**config.mk**
```make
export PLATFORM = asap7
export DESIGN_NAME = loa_error_scan_ctrl
export DESIGN_NICKNAME = d
export VERILOG_FILES = /design/src/rtl/loa_scan_pkg.sv /design/src/rtl/loa_err_accum.sv /design/src/rtl/loa_error_scan_ctrl.sv
export SDC_FILE = /design/constraint.sdc
export NUM_CORES = 1
export LEC_CHECK = 0
export BUFFER_PORTS_ARGS = -buffer_cell BUFx4_ASAP7_75t_R
export CAP_MARGIN = 20
export CELL_PAD_IN_SITES_DETAIL_PLACEMENT = 0
export CELL_PAD_IN_SITES_GLOBAL_PLACEMENT = 2
export CORE_ASPECT_RATIO = 1.1
export CORE_MARGIN = 1.5
export CORE_UTILIZATION = 34
export CORNER = TC
export CTS_BUF_LIST = BUFx4_ASAP7_75t_R BUFx8_ASAP7_75t_R
export CTS_CLUSTER_SIZE = 24
export DETAILED_ROUTE_END_ITERATION = 10
export PLACE_DENSITY_LB_ADDON = 0.1
export SLEW_MARGIN = 20
export SYNTH_ARGS = -nofsm -noshare
export SYNTH_HDL_FRONTEND = slang
export SYNTH_SLANG_ARGS = --single-unit
```
**constraint.sdc**
```tcl
# times in ps, capacitances in fF
create_clock -name clk -period 728 [get_ports clk]
set_input_delay 72.8 -clock clk [delete_from_list [all_inputs] [get_ports clk]]
set_output_delay 72.8 -clock clk [all_outputs]
set_load 0.5 [all_outputs]
```
**src/rtl/loa_scan_pkg.sv**
```systemverilog
// Shared definitions for the LOA error-scan controller.
//   - scan_state_e : sequencer states
//   - err_w()      : width of the signed error word (WIDTH+2)
//   - cnt_w()      : width of the error counter (2*WIDTH+1)
// No ports; imported by loa_err_accum and loa_error_scan_ctrl.
package loa_scan_pkg;

  typedef enum logic [1:0] {
    IDLE = 2'd0,
    RUN  = 2'd1,
    DONE = 2'd2
  } scan_state_e;

  localparam int DEF_WIDTH = 8;
  localparam int DEF_ERR_W = DEF_WIDTH + 2;
  localparam int DEF_CNT_W = 2 * DEF_WIDTH + 1;

  // Signed error (approx - exact) needs one extra bit beyond the WIDTH+1 sum.
  function automatic int err_w(input int width);
    return width + 2;
  endfunction

  // Must hold the count 2^(2*WIDTH) itself, not just 2^(2*WIDTH)-1.
  function automatic int cnt_w(input int width);
    return 2 * width + 1;
  endfunction

endpackage

```
**src/rtl/loa_err_accum.sv**
```systemverilog
// Error statistics accumulator for the LOA error scan.
// Ports:
//   clk, rst          clock, synchronous active-high reset
//   i_clear           zero all statistics (new scan)
//   i_valid           accumulate i_err this cycle
//   i_err             signed error approx - exact, WIDTH+2 bits
//   o_err_cnt         number of non-zero errors
//   o_err_sum         signed running sum of errors
//   o_abs_sum         running sum of |err|
//   o_sq_sum          running sum of err^2 (zero unless LOA_SCAN_SQERR_EN)
//   o_max_abs_err     largest |err| seen
// Build option: LOA_SCAN_SQERR_EN adds the squarer and sq_sum accumulator.
module loa_err_accum
  import loa_scan_pkg::*;
#(
  parameter int WIDTH = 8,
  parameter int ACC_W = 48
) (
  input  logic                      clk,
  input  logic                      rst,
  input  logic                      i_clear,
  input  logic                      i_valid,
  input  logic [WIDTH+1:0]          i_err,
  output logic [2*WIDTH:0]          o_err_cnt,
  output logic [ACC_W-1:0]          o_err_sum,
  output logic [ACC_W-1:0]          o_abs_sum,
  output logic [ACC_W-1:0]          o_sq_sum,
  output logic [WIDTH+1:0]          o_max_abs_err
);

  localparam int ERR_W = err_w(WIDTH);
  localparam int CNT_W = cnt_w(WIDTH);

  logic [ERR_W-1:0] w_abs;
  logic [ACC_W-1:0] w_err_ext;
  logic [ACC_W-1:0] w_abs_ext;

  logic [CNT_W-1:0] r_err_cnt;
  logic [ACC_W-1:0] r_err_sum;
  logic [ACC_W-1:0] r_abs_sum;
  logic [ERR_W-1:0] r_max_abs;

  // The most negative ERR_W value is unreachable (|err| <= 2^(WIDTH+1)-1),
  // so negation never overflows.
  assign w_abs     = i_err[ERR_W-1] ? (~i_err + ERR_W'(1)) : i_err;
  assign w_err_ext = {{(ACC_W-ERR_W){i_err[ERR_W-1]}}, i_err};
  assign w_abs_ext = {{(ACC_W-ERR_W){1'b0}}, w_abs};

  always_ff @(posedge clk) begin
    if (rst || i_clear) begin
      r_err_cnt <= '0;
      r_err_sum <= '0;
      r_abs_sum <= '0;
      r_max_abs <= '0;
    end else if (i_valid) begin
      if (i_err != '0) r_err_cnt <= r_err_cnt + CNT_W'(1);
      r_err_sum <= r_err_sum + w_err_ext;
      r_abs_sum <= r_abs_sum + w_abs_ext;
      if (w_abs > r_max_abs) r_max_abs <= w_abs;
    end
  end

`ifdef LOA_SCAN_SQERR_EN
  logic [2*ERR_W-1:0] w_sq;
  logic [ACC_W-1:0]   r_sq_sum;

  // err^2 == |err|^2, so an unsigned squarer suffices.
  assign w_sq = {{ERR_W{1'b0}}, w_abs} * {{ERR_W{1'b0}}, w_abs};

  always_ff @(posedge clk) begin
    if (rst || i_clear) begin
      r_sq_sum <= '0;
    end else if (i_valid) begin
      r_sq_sum <= r_sq_sum + {{(ACC_W-2*ERR_W){1'b0}}, w_sq};
    end
  end

  assign o_sq_sum = r_sq_sum;
`else
  assign o_sq_sum = '0;
`endif

  assign o_err_cnt     = r_err_cnt;
  assign o_err_sum     = r_err_sum;
  assign o_abs_sum     = r_abs_sum;
  assign o_max_abs_err = r_max_abs;

endmodule

```
**src/rtl/loa_error_scan_ctrl.sv**
```systemverilog
// Sequencer that sweeps all operand pairs of an external approximate adder
// and accumulates error statistics against the exact sum.
// Ports:
//   clk, rst          clock, synchronous active-high reset
//   start             begin a scan (honoured in IDLE or DONE only)
//   pause             freeze the scan while high in RUN
//   a_out, b_out      registered operands to the adder under test
//   approx_sum        adder result for the current a_out/b_out
//   busy              high while scanning
//   done              one-cycle pulse when the last pair is accumulated
//   err_cnt, err_sum, abs_sum, sq_sum, max_abs_err   scan statistics
// Build option: LOA_SCAN_SQERR_EN enables sq_sum (otherwise tied to 0).
module loa_error_scan_ctrl
  import loa_scan_pkg::*;
#(
  parameter int WIDTH = 8,
  parameter int ACC_W = 48
) (
  input  logic                 clk,
  input  logic                 rst,
  input  logic                 start,
  input  logic                 pause,
  output logic [WIDTH-1:0]     a_out,
  output logic [WIDTH-1:0]     b_out,
  input  logic [WIDTH:0]       approx_sum,
  output logic                 busy,
  output logic                 done,
  output logic [2*WIDTH:0]     err_cnt,
  output logic [ACC_W-1:0]     err_sum,
  output logic [ACC_W-1:0]     abs_sum,
  output logic [ACC_W-1:0]     sq_sum,
  output logic [WIDTH+1:0]     max_abs_err
);

  localparam int ERR_W = err_w(WIDTH);

  scan_state_e      r_state;
  logic [WIDTH-1:0] r_a;
  logic [WIDTH-1:0] r_b;
  logic             r_busy;
  logic             r_done;

  logic [ERR_W-1:0] w_exact;
  logic [ERR_W-1:0] w_err;
  logic             w_start_ok;
  logic             w_step;
  logic             w_last;

  assign w_exact    = {2'b00, r_a} + {2'b00, r_b};
  assign w_err      = {1'b0, approx_sum} - w_exact;
  assign w_start_ok = start && (r_state != RUN);
  assign w_step     = (r_state == RUN) && !pause;
  assign w_last     = (&r_a) && (&r_b);

  // NOTE: non-blocking assignments throughout, so every register in this
  // block sees pre-edge values regardless of statement order.
  always_ff @(posedge clk) begin
    if (rst) begin
      r_state <= IDLE;
      r_a     <= '0;
      r_b     <= '0;
      r_busy  <= 1'b0;
      r_done  <= 1'b0;
    end else begin
      r_done <= 1'b0;
      case (r_state)
        IDLE, DONE: begin
          if (start) begin
            r_a     <= '0;
            r_b     <= '0;
            r_busy  <= 1'b1;
            r_state <= RUN;
          end
        end
        RUN: begin
          if (!pause) begin
            // b innermost; the all-ones pair wraps both operands back to 0.
            {r_a, r_b} <= {r_a, r_b} + (2*WIDTH)'(1);
            if (w_last) begin
              r_busy  <= 1'b0;
              r_done  <= 1'b1;
              r_state <= DONE;
            end
          end
        end
        default: begin
          r_busy  <= 1'b0;
          r_state <= IDLE;
        end
      endcase
    end
  end

  loa_err_accum #(
    .WIDTH (WIDTH),
    .ACC_W (ACC_W)
  ) u_accum (
    .clk           (clk),
    .rst           (rst),
    .i_clear       (w_start_ok),
    .i_valid       (w_step),
    .i_err         (w_err),
    .o_err_cnt     (err_cnt),
    .o_err_sum     (err_sum),
    .o_abs_sum     (abs_sum),
    .o_sq_sum      (sq_sum),
    .o_max_abs_err (max_abs_err)
  );

  assign a_out = r_a;
  assign b_out = r_b;
  assign busy  = r_busy;
  assign done  = r_done;

endmodule

```
==> summary.txt, run 1 <==
Critical path
  • Reg-to-reg slack, setup: 26 ps
  • Crit end category: flop
  • CP required: 784 ps
  • Endpoint of the worst-slack reg-to-reg timing path: u_accum.o_abs_sum[42]$_SDFFE_PP0P_
  • Worst Setup SP: a_out[5]$_SDFFE_PP0P_
  • Crit path kind: reg -> reg
  • Crit-path max FO: 12
  • Reg2Reg Launch Point: a_out[5]$_SDFFE_PP0P_
  • WP data arrival: 758 ps
  • CP startpoint kind: flop
  • Reg2reg path depth: 19

Detailed routing
  • WL final: 4.81 mm
  • Vias/cell: 7.57
  • Vias: 14018
  • Total iterations of the first detailed-routing run: 4
  • Starting DRC count in detailed routing: 274
  • Drt wl/cell: 2.60 µm
  • Antenna Nets Post-Route: 0
  • Drt drc: 0

Clock network
  • Later-pin clock latency in the skew report: 69 ps
  • Clock root buffer: BUFx8
  • Maximum root-to-sink buffer count: 2
  • Hold_buf cts: 0
  • TritonCTS clock tree: built
  • Sinks on Clock Net: 141
  • Htree depth: 4
  • Clock-pin slew on the worst setup and hold paths: 17 ps
  • CTS Buf Count: 17

Die
  • Chip height: 26.8 µm
  • Initial core utilization: 0.346
  • Ports: 202
  • Core area: 509 µm²
  • Chip width: 24.7 µm
  • Die area: 663 µm²
  • FP Rows: 87

Placed design
  • Placed Instances: 1819
  • I/O Buffers: 152
  • Detailed placer's ending HPWL: 3.72 mm
  • DP Area: 195 µm²
  • Pre-CTS WS: -9.14 ps
  • Gpl congestion: 0.556

STA
  • # setup viols final: 0
  • Setup Skew: 5.35 ps
  • Setup_tns: 0 ps
  • RSZ-0062 raised after global routing: false
  • Max-slew violation count: 0
  • Fin crit period: 702 ps
  • Worst-Margin Slew: 189 ps
  • Maximum clock rate: 1420 MHz
  • Crit share post-route: 0.965
  • Final hold violations: 0
  • PnR worst setup slack: 25.7 ps
  • Worst rel slew slack: 0.409

Pwr
  • Pwr dens: 2650 nW/µm²
  • Leak: 210 nW
  • Peak VDD IR: 1310 µV
  • Sw Ratio: 0.286
  • P_sw: 0.000151 W
  • Clock power share: 0.354
  • Sequential power share: 0.450
  • P_int: 0.000377 W
  • Comb power frac: 0.196
  • Total power: 0.000529 W

Synthesis
  • Seq/Total Area, Yosys: 0.234
  • Largest cells by area after synthesis: DFFHQNx1, XNOR2x2, BUFx2
  • Synth Register Bits: 141
  • Mean Syn Cell Area: 0.116 µm²
  • Cells after Synth: 1514
  • Post-synth top area cell: DFFHQNx1
  • Yosys warnings: 1
  • Top cell type's share of synthesized area: 0.234
  • Post-synthesis cell type count: 45
  • Mapped cell area: 176 µm²

Flow run
  • Max Cap Viol: 0

GRT
  • Total grt overflow: 0
  • Gr usage total: 0.0866
  • Pin count of the biggest net entering global routing: 66
  • Vias in the first global route: 12647
  • Wire length of the first global-routing pass: 7.30 mm

Finish
  • Finished Layout Cells: 1852
  • Number of antenna diodes: 0
  • Layout cell share with drive strength beyond 1: 0.373
  • Fillcell total: 2710
  • Layout Nets: 1692
  • Final Cell Area: 199 µm²
  • P&R area growth vs syn: 13.4%

Hold path
  • Hold crit path type: in -> reg
  • Hold EP: r_state[1]$_SDFFE_PP0P_
  • Hold depth: 3
  • Min-delay src: start

Run status
  • Status: complete, no violations
-- timing repair --
action	4_1_cts	5_1_grt
setup endpoints to repair	0	8
resized for setup	0	0
setup buffers	0	4
-- layout by cell type, fill, tap and decap left out, types with 25 or more instances in the layout --
| cell type | Yosys | routed |
|---|---|---|
| OR2x2 | 37 | 37 |
| TIELOx1 | 1 | 49 |
| OAI21x1 | 44 | 44 |
| OA21x2 | 52 | 52 |
| NOR2x1 | 55 | 55 |
| OR3x1 | 106 | 106 |
| AND2x2 | 93 | 93 |
| OA211x2 | 26 | 26 |
| BUFx4 | 0 | 154 |
| BUFx3 | 3 | 63 |
| NAND2x1 | 68 | 68 |
| XNOR2x2 | 98 | 98 |
| INVx1 | 178 | 178 |
| OR4x1 | 43 | 43 |
| AND4x1 | 41 | 41 |
| AO21x1 | 77 | 77 |
| OR5x1 | 25 | 25 |
| AND3x1 | 94 | 93 |
| DFFHQNx1 | 141 | 141 |
| AOI21x1 | 40 | 40 |
-- power by group through the flow --
stage	combinational (W)	clock (W)	sequential (W)
6_report	0.000104	0.000187	0.000238
3_5_place_dp	0.000104	0	0.000246
3_3_place_gp	0.000103	0	0.000246
4_1_cts	0.000104	0.000192	0.000238
5_1_grt	0.000109	0.000200	0.000237
2_1_floorplan	0.0000868	0	0.000244
-- flip-flops by register name, summed over array words and instances, names as in the netlist --
signal / flops
b_out: 8
u_accum.o_abs_sum: 48
u_accum.o_err_cnt: 17
done: 1
u_accum.o_max_abs_err: 9
u_accum.o_err_sum: 48
r_state: 2
a_out: 8
-- cell families (layout without fill, tap and decap cells) --
group,count (synthesis),count (layout),share of synthesized area
simple gates,591,591,0.313
compound gates,320,320,0.218
buf+inv,318,434,0.104
flops,141,141,0.234
xor+xnor,113,113,0.103
fa+ha+maj,30,30,0.0270
other cells,1,49,0.000249
-- synthesized netlist by cell type --
master and instances:
XNOR2x1 1, AO221x1 5, OA33x2 2, AND3x1 94, OA31x2 5, OR3x1 106, TIELOx1 1, OR2x2 37
AND4x1 41, AND4x2 1, OR5x1 25, OA211x2 26, XNOR2x2 98, OAI21x1 44, AOI22x1 6, AO21x1 77
OA21x2 52, INVx1 178, AO222x2 1, AO31x2 10, OA222x2 1, OA22x2 3, BUFx4f 1, NAND3x1 10
BUFx3 3, AO22x1 5, NOR2x2 1, NOR3x1 2, BUFx2 133, AOI211x1 13, FAx1 11, AOI221x1 2
NOR2x1 55, MAJx2 19, BUFx6f 3, AOI21x1 40, AO32x1 19, AO211x2 6, DFFHQNx1 141, AND2x2 93
XOR2x2 14, NAND2x1 68, OAI22x1 3, AND5x1 15, OR4x1 43
-- area by class of cell --
class | instances | area (µm²) | share of cell area
sequential | 141 | 41.1 | 0.206
tap | 174 | 5.07 | 0.0254
timing repair buffer | 227 | 22.8 | 0.114
tie | 49 | 2.14 | 0.0107
multi-input combinational | 1054 | 116 | 0.584
clock inverter | 8 | 0.539 | 0.00271
inverter | 178 | 7.79 | 0.0390
clock buffer | 21 | 3.53 | 0.0177
-- routing by layer --
layer	up-vias	GRT usage	share of wire	routed length (µm)
M3	643	0.173	0.49	2340
M6	0	0	0	0
M1	5450	-	-	-
M7	-	0	0	0
M4	125	0.0248	0.062	296
M2	7800	0.202	0.43	2060
M5	0	0.0202	0.024	114
-- worst max-delay path by stage --
stage                                               to  slack (ps)
floorplan           u_accum.o_abs_sum[42]$_SDFFE_PP0P_         -76
global placement    u_accum.o_abs_sum[17]$_SDFFE_PP0P_          -4
detailed placement  u_accum.o_abs_sum[34]$_SDFFE_PP0P_          -9
CTS                 u_accum.o_abs_sum[42]$_SDFFE_PP0P_          15
global route        u_accum.o_abs_sum[17]$_SDFFE_PP0P_           2
finish              u_accum.o_abs_sum[42]$_SDFFE_PP0P_          26
-- stage by stage --
stage | hold slack [ps] | util
4_1_cts | 34.8 | 0.391
2_1_floorplan | 64.8 | -
3_5_place_dp | 66.7 | 0.383
3_3_place_gp | 67.4 | 0.383
5_1_grt | 34.5 | 0.392
6_report | 41.1 | 0.392
-- critical path, cell delays in order, from the launching register on --
cell      delay (ps)
DFFHQNx1          68
FAx1              85
BUFx6f            32
XOR2x2            34
AND4x1            35
OA21x2            26
OR3x1             21
XNOR2x2           42
FAx1              35
INVx1             18
OR5x1             39
AND4x1            19
MAJx2             30
OA31x2            27
OR4x1             33
AO21x1            24
BUFx6f            23
OR5x1             47
XNOR2x2           30
AND2x2            19
No activity file was read; power rests on OpenSTA's default activity.
==> run 2, diff against run 1 <==
--- a/config.mk
+++ b/config.mk
@@ -9,15 +9,16 @@
 export CAP_MARGIN = 20
 export CELL_PAD_IN_SITES_DETAIL_PLACEMENT = 0
 export CELL_PAD_IN_SITES_GLOBAL_PLACEMENT = 2
-export CORE_ASPECT_RATIO = 1.1
+export CORE_ASPECT_RATIO = 0.6
 export CORE_MARGIN = 1.5
 export CORE_UTILIZATION = 34
 export CORNER = TC
 export CTS_BUF_LIST = BUFx4_ASAP7_75t_R BUFx8_ASAP7_75t_R
 export CTS_CLUSTER_SIZE = 24
 export DETAILED_ROUTE_END_ITERATION = 10
+export GPL_ROUTABILITY_DRIVEN = 0
 export PLACE_DENSITY_LB_ADDON = 0.1
-export SLEW_MARGIN = 20
+export SLEW_MARGIN = 0
 export SYNTH_ARGS = -nofsm -noshare
 export SYNTH_HDL_FRONTEND = slang
 export SYNTH_SLANG_ARGS = --single-unit
==> summary.txt, run 2 (synthesis results as in run 1) <==
Run status
  • Status: complete, no violations (unchanged)

Finish
  • Commonest non-fill, non-tap cells in the layout: INVx1, BUFx4, DFFHQNx1 (unchanged)
  • Layout cell share with drive strength beyond 1: 0.373 (about the same)
  • Layout Nets: 1690 (was 1692)
  • P&R area growth vs syn: 13.1% (was 13.4%)
  • Number of antenna diodes: 0 (unchanged)
  • Commonest non-fill, non-tap cell in the layout: INVx1 (unchanged)
  • Final Cell Area: 199 µm² (about the same)

Hold path
  • Hold crit path type: in -> reg (unchanged)
  • Min-delay src: start (unchanged)

Critical path
  • Max stage delay on crit path: 83 ps (was 85 ps)
  • CP required: 783 ps (was 784 ps)
  • WP data arrival: 760 ps (was 758 ps)
  • Crit-path slowest cell: FAx1 (unchanged)
  • Worst Setup SP: a_out[6]$_SDFFE_PP0P_ (was a_out[5]$_SDFFE_PP0P_)
  • Reg-to-reg slack, setup: 23 ps (was 26 ps)
  • CP Depth: 19 (unchanged)
  • Top delay family on crit path: simple AND/OR/NAND/NOR gates (unchanged)
  • CP Cell Sequence: FAx1, BUFx3, XOR2x2, AND4x1, OA21x2, OR3x1, XNOR2x2, FAx1, INVx1, OR5x1, AND4x1, MAJx2, OA31x2, OR4x1, AO21x1, BUFx6f, OR5x1, XNOR2x2, AND2x2 (was FAx1, BUFx6f, XOR2x2, AND4x1, OA21x2, OR3x1, XNOR2x2, FAx1, INVx1, OR5x1, AND4x1, MAJx2, OA31x2, OR4x1, AO21x1, BUFx6f, OR5x1, XNOR2x2, AND2x2)
  • Reg2reg path depth: 19 (unchanged)
  • Worst setup endpoint: u_accum.o_abs_sum[42]$_SDFFE_PP0P_ (unchanged)
  • CP startpoint kind: flop (unchanged)
  • Crit-path max FO: 11 (was 12)
  • Reg2Reg Launch Point: a_out[6]$_SDFFE_PP0P_ (was a_out[5]$_SDFFE_PP0P_)
  • Crit path kind: reg -> reg (unchanged)
  • Crit end category: flop (unchanged)
  • Endpoint of the worst-slack reg-to-reg timing path: u_accum.o_abs_sum[42]$_SDFFE_PP0P_ (unchanged)
  • Count of buffer and inverter cells on the critical path: 3 (unchanged)

Detailed routing
  • Starting DRC count in detailed routing: 268 (was 274)
  • Drt wl/cell: 2.72 µm (was 2.60 µm)
  • Antenna Nets Post-Route: 0 (unchanged)
  • Vias: 14328 (was 14018)
  • WL final: 4.99 mm (was 4.81 mm)
  • Total iterations of the first detailed-routing run: 4 (unchanged)
  • Drt drc: 0 (unchanged)
  • Vias/cell: 7.80 (was 7.57)

GRT
  • Vias in the first global route: 12469 (was 12647)
  • Gr usage total: 0.0881 (was 0.0866)
  • Pin count of the biggest net entering global routing: 82 (was 66)
  • Total grt overflow: 0 (unchanged)
  • Wire length of the first global-routing pass: 7.35 mm (was 7.30 mm)

Clock network
  • Clock root buffer: BUFx8 (unchanged)
  • Htree depth: 4 (unchanged)
  • TritonCTS clock tree: built (unchanged)
  • Sinks on Clock Net: 141 (unchanged)
  • Clock-pin slew on the worst setup and hold paths: 17 ps (about the same)
  • Maximum root-to-sink buffer count: 2 (unchanged)
  • CTS Buf Count: 17 (unchanged)
  • Hold_buf cts: 0 (unchanged)
  • Later-pin clock latency in the skew report: 68 ps (was 69 ps)

STA
  • Max-slew violation count: 0 (unchanged)
  • Maximum clock rate: 1420 MHz (about the same)
  • Fin crit period: 705 ps (was 702 ps)
  • RSZ-0062 raised after global routing: true (was false)
  • Worst-Margin Slew: 220 ps (was 189 ps)
  • Worst rel slew slack: 0.311 (was 0.409)
  • # setup viols final: 0 (unchanged)
  • Crit share post-route: 0.969 (was 0.965)
  • Setup Skew: 5.16 ps (was 5.35 ps)
  • Final hold violations: 0 (unchanged)

Die
  • FP Rows: 64 (was 87)
  • Ports: 202 (unchanged)
  • Initial core utilization: 0.347 (was 0.346)
  • Chip width: 32.4 µm (was 24.7 µm)
  • Die area: 667 µm² (was 663 µm²)
  • Chip height: 20.6 µm (was 26.8 µm)
  • Core area: 507 µm² (was 509 µm²)

Pwr
  • Total power: 0.000536 W (was 0.000529 W)
  • Peak VDD IR: 1340 µV (was 1310 µV)
  • Leak: 210 nW (about the same)
  • Pwr dens: 2700 nW/µm² (was 2650 nW/µm²)

Placed design
  • I/O Buffers: 152 (unchanged)
  • Detailed placer's ending HPWL: 3.83 mm (was 3.72 mm)
  • DP Area: 194 µm² (was 195 µm²)

Flow run
  • Max Cap Viol: 0 (unchanged)
-- run 2: area by class of cell --
| type | instances | area (µm²) |
|---|---|---|
| tie cells | 49 | 2.14 |
| clock buffers | 20 | 3.43 |
| clock inverters | 9 | 0.802 |
| well taps | 161 | 4.69 |
| inverters | 178 | 7.79 |
| fillers | 2663 | 308 |
| multi-input cells | 1054 | 116 |
| flip-flops and latches | 141 | 41.1 |
| repair buffers | 225 | 22.3 |
-- run 2: how the worst min path moves through the flow --
stage,endpoint,slack (ps),cells past startpoint
finish,r_state[1]$_SDFFE_PP0P_,43,3
global route,r_state[1]$_SDFFE_PP0P_,35,3
CTS,r_state[1]$_SDFFE_PP0P_,36,3
detailed placement,u_accum.o_max_abs_err[8]$_SDFFE_PP0P_,66,2
global placement,u_accum.o_max_abs_err[8]$_SDFFE_PP0P_,66,2
floorplan,u_accum.o_max_abs_err[8]$_SDFFE_PP0P_,65,2
-- run 2: stage by stage --
stage	TNS (ps)	instances	setup WS (ps)	hold slack [ps]	utilization
5_1_grt	-6.80	1837	-2.76	35.3	0.392
3_5_place_dp	-117	1802	-19.2	66.5	0.383
3_3_place_gp	-61.3	1802	-13.8	66.5	0.383
6_report	0	1837	22.6	42.6	0.392
4_1_cts	0	1831	2.51	36.1	0.391
2_1_floorplan	-685	1562	-75.9	64.8	-
-- run 2: worst min-delay path, delay by kind of cell --
kind	cells	cell delay (ps)
compound gates	1	9
buf+inv	1	22
simple gates	1	18
-- run 2: repair_timing --
| item | 4_1_cts | 5_1_grt |
|---|---|---|
| gates resized for setup | 0 | 1 |
| setup buffers | 0 | 6 |
| endpoints found under the setup margin | 0 | 17 |
-- run 2: per-layer routing --
layer | vias to the layer above | global-route usage | wire length [µm]
M1 | 5444 | - | -
M2 | 7923 | 0.240 | 2410
M3 | 790 | 0.149 | 2090
M4 | 171 | 0.0269 | 357
M5 | 0 | 0.0172 | 138
M6 | 0 | 0 | 0
M7 | - | 0 | 0
-- run 2: report_power, final --
group | leakage (nW) | internal [W] | switching [W]
Clock | 5.60 | 0.0000965 | 0.0000993
Sequential | 30.9 | 0.000233 | 0.00000376
Combinational | 174 | 0.0000454 | 0.0000570
Total | 210 | 0.000375 | 0.000160
==> run 3, diff against run 2 <==
--- a/config.mk
+++ b/config.mk
@@ -6,7 +6,6 @@
 export NUM_CORES = 1
 export LEC_CHECK = 0
 export BUFFER_PORTS_ARGS = -buffer_cell BUFx4_ASAP7_75t_R
-export CAP_MARGIN = 20
 export CELL_PAD_IN_SITES_DETAIL_PLACEMENT = 0
 export CELL_PAD_IN_SITES_GLOBAL_PLACEMENT = 2
 export CORE_ASPECT_RATIO = 0.6
@@ -17,7 +16,7 @@
 export CTS_CLUSTER_SIZE = 24
 export DETAILED_ROUTE_END_ITERATION = 10
 export GPL_ROUTABILITY_DRIVEN = 0
-export PLACE_DENSITY_LB_ADDON = 0.1
+export PLACE_DENSITY = 0.78
 export SLEW_MARGIN = 0
 export SYNTH_ARGS = -nofsm -noshare
 export SYNTH_HDL_FRONTEND = slang
==> summary.txt, run 3 (synthesis results as in run 1) <==
Run status
  • Status: complete, no violations (unchanged)

GRT
  • Total grt overflow: 0 (unchanged)
  • Vias in the first global route: 12463 (was 12469)
  • Gr usage total: 0.0832 (was 0.0881)
  • Pin count of the biggest net entering global routing: 66 (was 82)
  • Wire length of the first global-routing pass: 7.06 mm (was 7.35 mm)

STA
  • Crit share post-route: 0.975 (was 0.969)
  • RSZ-0062 raised after global routing: true (unchanged)
  • Setup_tns: 0 ps (unchanged)
  • # setup viols final: 0 (unchanged)
  • Setup Skew: 5.66 ps (was 5.16 ps)
  • Worst-Margin Slew: 189 ps (was 220 ps)
  • Fin crit period: 710 ps (was 705 ps)
  • Maximum clock rate: 1410 MHz (was 1420 MHz)
  • Worst rel slew slack: 0.408 (was 0.311)
  • Max-slew violation count: 0 (unchanged)
  • Final hold violations: 0 (unchanged)

Critical path
  • Reg2reg path depth: 19 (unchanged)
  • Crit path kind: reg -> reg (unchanged)
  • CP startpoint kind: flop (unchanged)
  • Crit-path max FO: 12 (was 11)
  • CP required: 783 ps (about the same)
  • Reg-to-reg slack, setup: 18 ps (was 23 ps)
  • WP data arrival: 765 ps (was 760 ps)
  • Crit end category: flop (unchanged)
  • Reg2Reg Launch Point: b_out[4]$_SDFFE_PP0P_ (was a_out[6]$_SDFFE_PP0P_)
  • Endpoint of the worst-slack reg-to-reg timing path: u_accum.o_abs_sum[34]$_SDFFE_PP0P_ (was u_accum.o_abs_sum[42]$_SDFFE_PP0P_)

Flow run
  • Max Cap Viol: 0 (unchanged)

Finish
  • Fillcell total: 2575 (was 2663)
  • Layout Nets: 1689 (was 1690)
  • P&R area growth vs syn: 13.1% (about the same)
  • Layout cell share with drive strength beyond 1: 0.374 (was 0.373)
  • Number of antenna diodes: 0 (unchanged)
  • Commonest non-fill, non-tap cells in the layout: INVx1, BUFx4, DFFHQNx1 (unchanged)
  • Final Cell Area: 199 µm² (about the same)
  • Commonest non-fill, non-tap cell in the layout: INVx1 (unchanged)

Pwr
  • Peak VDD IR: 1050 µV (was 1340 µV)
  • Sw Ratio: 0.302 (was 0.299)
  • P_int: 0.000373 W (was 0.000375 W)
  • Pwr dens: 2690 nW/µm² (was 2700 nW/µm²)
  • Sequential power share: 0.442 (was 0.443)
  • Leak: 209 nW (was 210 nW)
  • Clock power share: 0.367 (was 0.366)
  • Comb power frac: 0.191 (was 0.192)
  • P_sw: 0.000162 W (was 0.000160 W)

Hold path
  • Hold crit path type: in -> reg (unchanged)
  • Hold EP: r_state[1]$_SDFFE_PP0P_ (unchanged)
  • Min-delay src: start (unchanged)
  • Hold depth: 3 (unchanged)

Detailed routing
  • Vias/cell: 7.81 (was 7.80)
  • Starting DRC count in detailed routing: 304 (was 268)
  • Vias: 14362 (was 14328)
  • Antenna Nets Post-Route: 0 (unchanged)
  • WL final: 4.73 mm (was 4.99 mm)
  • Drt drc: 0 (unchanged)
  • Total iterations of the first detailed-routing run: 4 (unchanged)
  • Drt wl/cell: 2.57 µm (was 2.72 µm)

Die
  • Die area: 667 µm² (unchanged)
  • FP Rows: 64 (unchanged)
  • Chip width: 32.4 µm (unchanged)
  • Initial core utilization: 0.347 (unchanged)
  • Ports: 202 (unchanged)
  • Core area: 507 µm² (unchanged)
  • Chip height: 20.6 µm (unchanged)

Placed design
  • DP Area: 194 µm² (about the same)
  • Detailed placer's ending HPWL: 3.61 mm (was 3.83 mm)
  • I/O Buffers: 152 (unchanged)

Clock network
  • Later-pin clock latency in the skew report: 68 ps (about the same)
  • Clock-pin slew on the worst setup and hold paths: 17 ps (about the same)
  • Sinks on Clock Net: 141 (unchanged)
  • TritonCTS clock tree: built (unchanged)
  • CTS Buf Count: 17 (unchanged)
  • Maximum root-to-sink buffer count: 2 (unchanged)
  • Clock root buffer: BUFx8 (unchanged)
  • Htree depth: 4 (unchanged)
[run 3: cell count changes in the layout (fill, tap and decap cells not counted), sizes merged]
cell	delta
INV	+3
BUF	-1
[run 3: metrics by stage]
step	hold slack [ps]	util	instances	setup slack, ps	total power [W]
after floorplan	64.8	-	1562	-75.9	0.000331
after global placement	67.4	0.382	1801	-12.0	0.000346
after detailed placement	67.2	0.382	1801	-15.5	0.000347
after CTS	37.3	0.391	1833	9.70	0.000540
after global routing	37.1	0.392	1839	-3.43	0.000553
final	43.9	0.392	1839	17.9	0.000536
[run 3: worst max-delay path by stage]
stage | start | endpoint | depth (start not counted)
final | b_out[4]$_SDFFE_PP0P_ | u_accum.o_abs_sum[34]$_SDFFE_PP0P_ | 19
after global routing | b_out[4]$_SDFFE_PP0P_ | u_accum.o_abs_sum[17]$_SDFFE_PP0P_ | 19
after CTS | b_out[4]$_SDFFE_PP0P_ | u_accum.o_abs_sum[34]$_SDFFE_PP0P_ | 19
after detailed placement | approx_sum[4] | u_accum.o_abs_sum[34]$_SDFFE_PP0P_ | 20
after global placement | approx_sum[4] | u_accum.o_abs_sum[17]$_SDFFE_PP0P_ | 20
after floorplan | b_out[3]$_SDFFE_PP0P_ | u_accum.o_abs_sum[42]$_SDFFE_PP0P_ | 21
[run 3: power by group through the flow]
stage	registers [W]	clock network, W	logic (W)
after detailed placement	0.000245	0	0.000101
final	0.000237	0.000196	0.000102
after CTS	0.000237	0.000201	0.000102
after global placement	0.000245	0	0.000101
after floorplan	0.000244	0	0.0000868
after global routing	0.000237	0.000209	0.000108
[run 3: worst max-delay path, cell delays in order (launching register included)]
cell and delay, ps:
DFFHQNx1 64, FAx1 79, XOR2x2 41, OA211x2 44
AND3x4 28, OA21x2 25, OR3x1 33, XNOR2x2 34
FAx1 32, INVx1 18, OR5x1 39, AND4x1 19
MAJx2 31, OA31x2 28, OR4x1 35, AO21x1 25
BUFx6f 23, OR5x1 48, XNOR2x2 30, AND2x2 19
[run 3: metal layers]
layer,GRT usage,wire length [µm]
M4,0.0254,370
M3,0.142,1990
M6,0,0
M2,0.222,2220
M7,0,0
M5,0.0189,143
[run 3: cell type report]
cell class	instances	area (µm²)	area share
multi-input combinational	1054	116	0.586
sequential	141	41.1	0.207
timing repair buffer	224	22.2	0.112
inverter	178	7.79	0.0392
tap	161	4.69	0.0236
clock buffer	20	3.28	0.0165
tie	49	2.14	0.0108
clock inverter	12	1.11	0.00558
[run 3: timing repair]
action	4_1_cts	5_1_grt
setup buffers	0	6
gates resized for setup	0	1
hold buffers	0	0
endpoints found under the setup margin	0	21
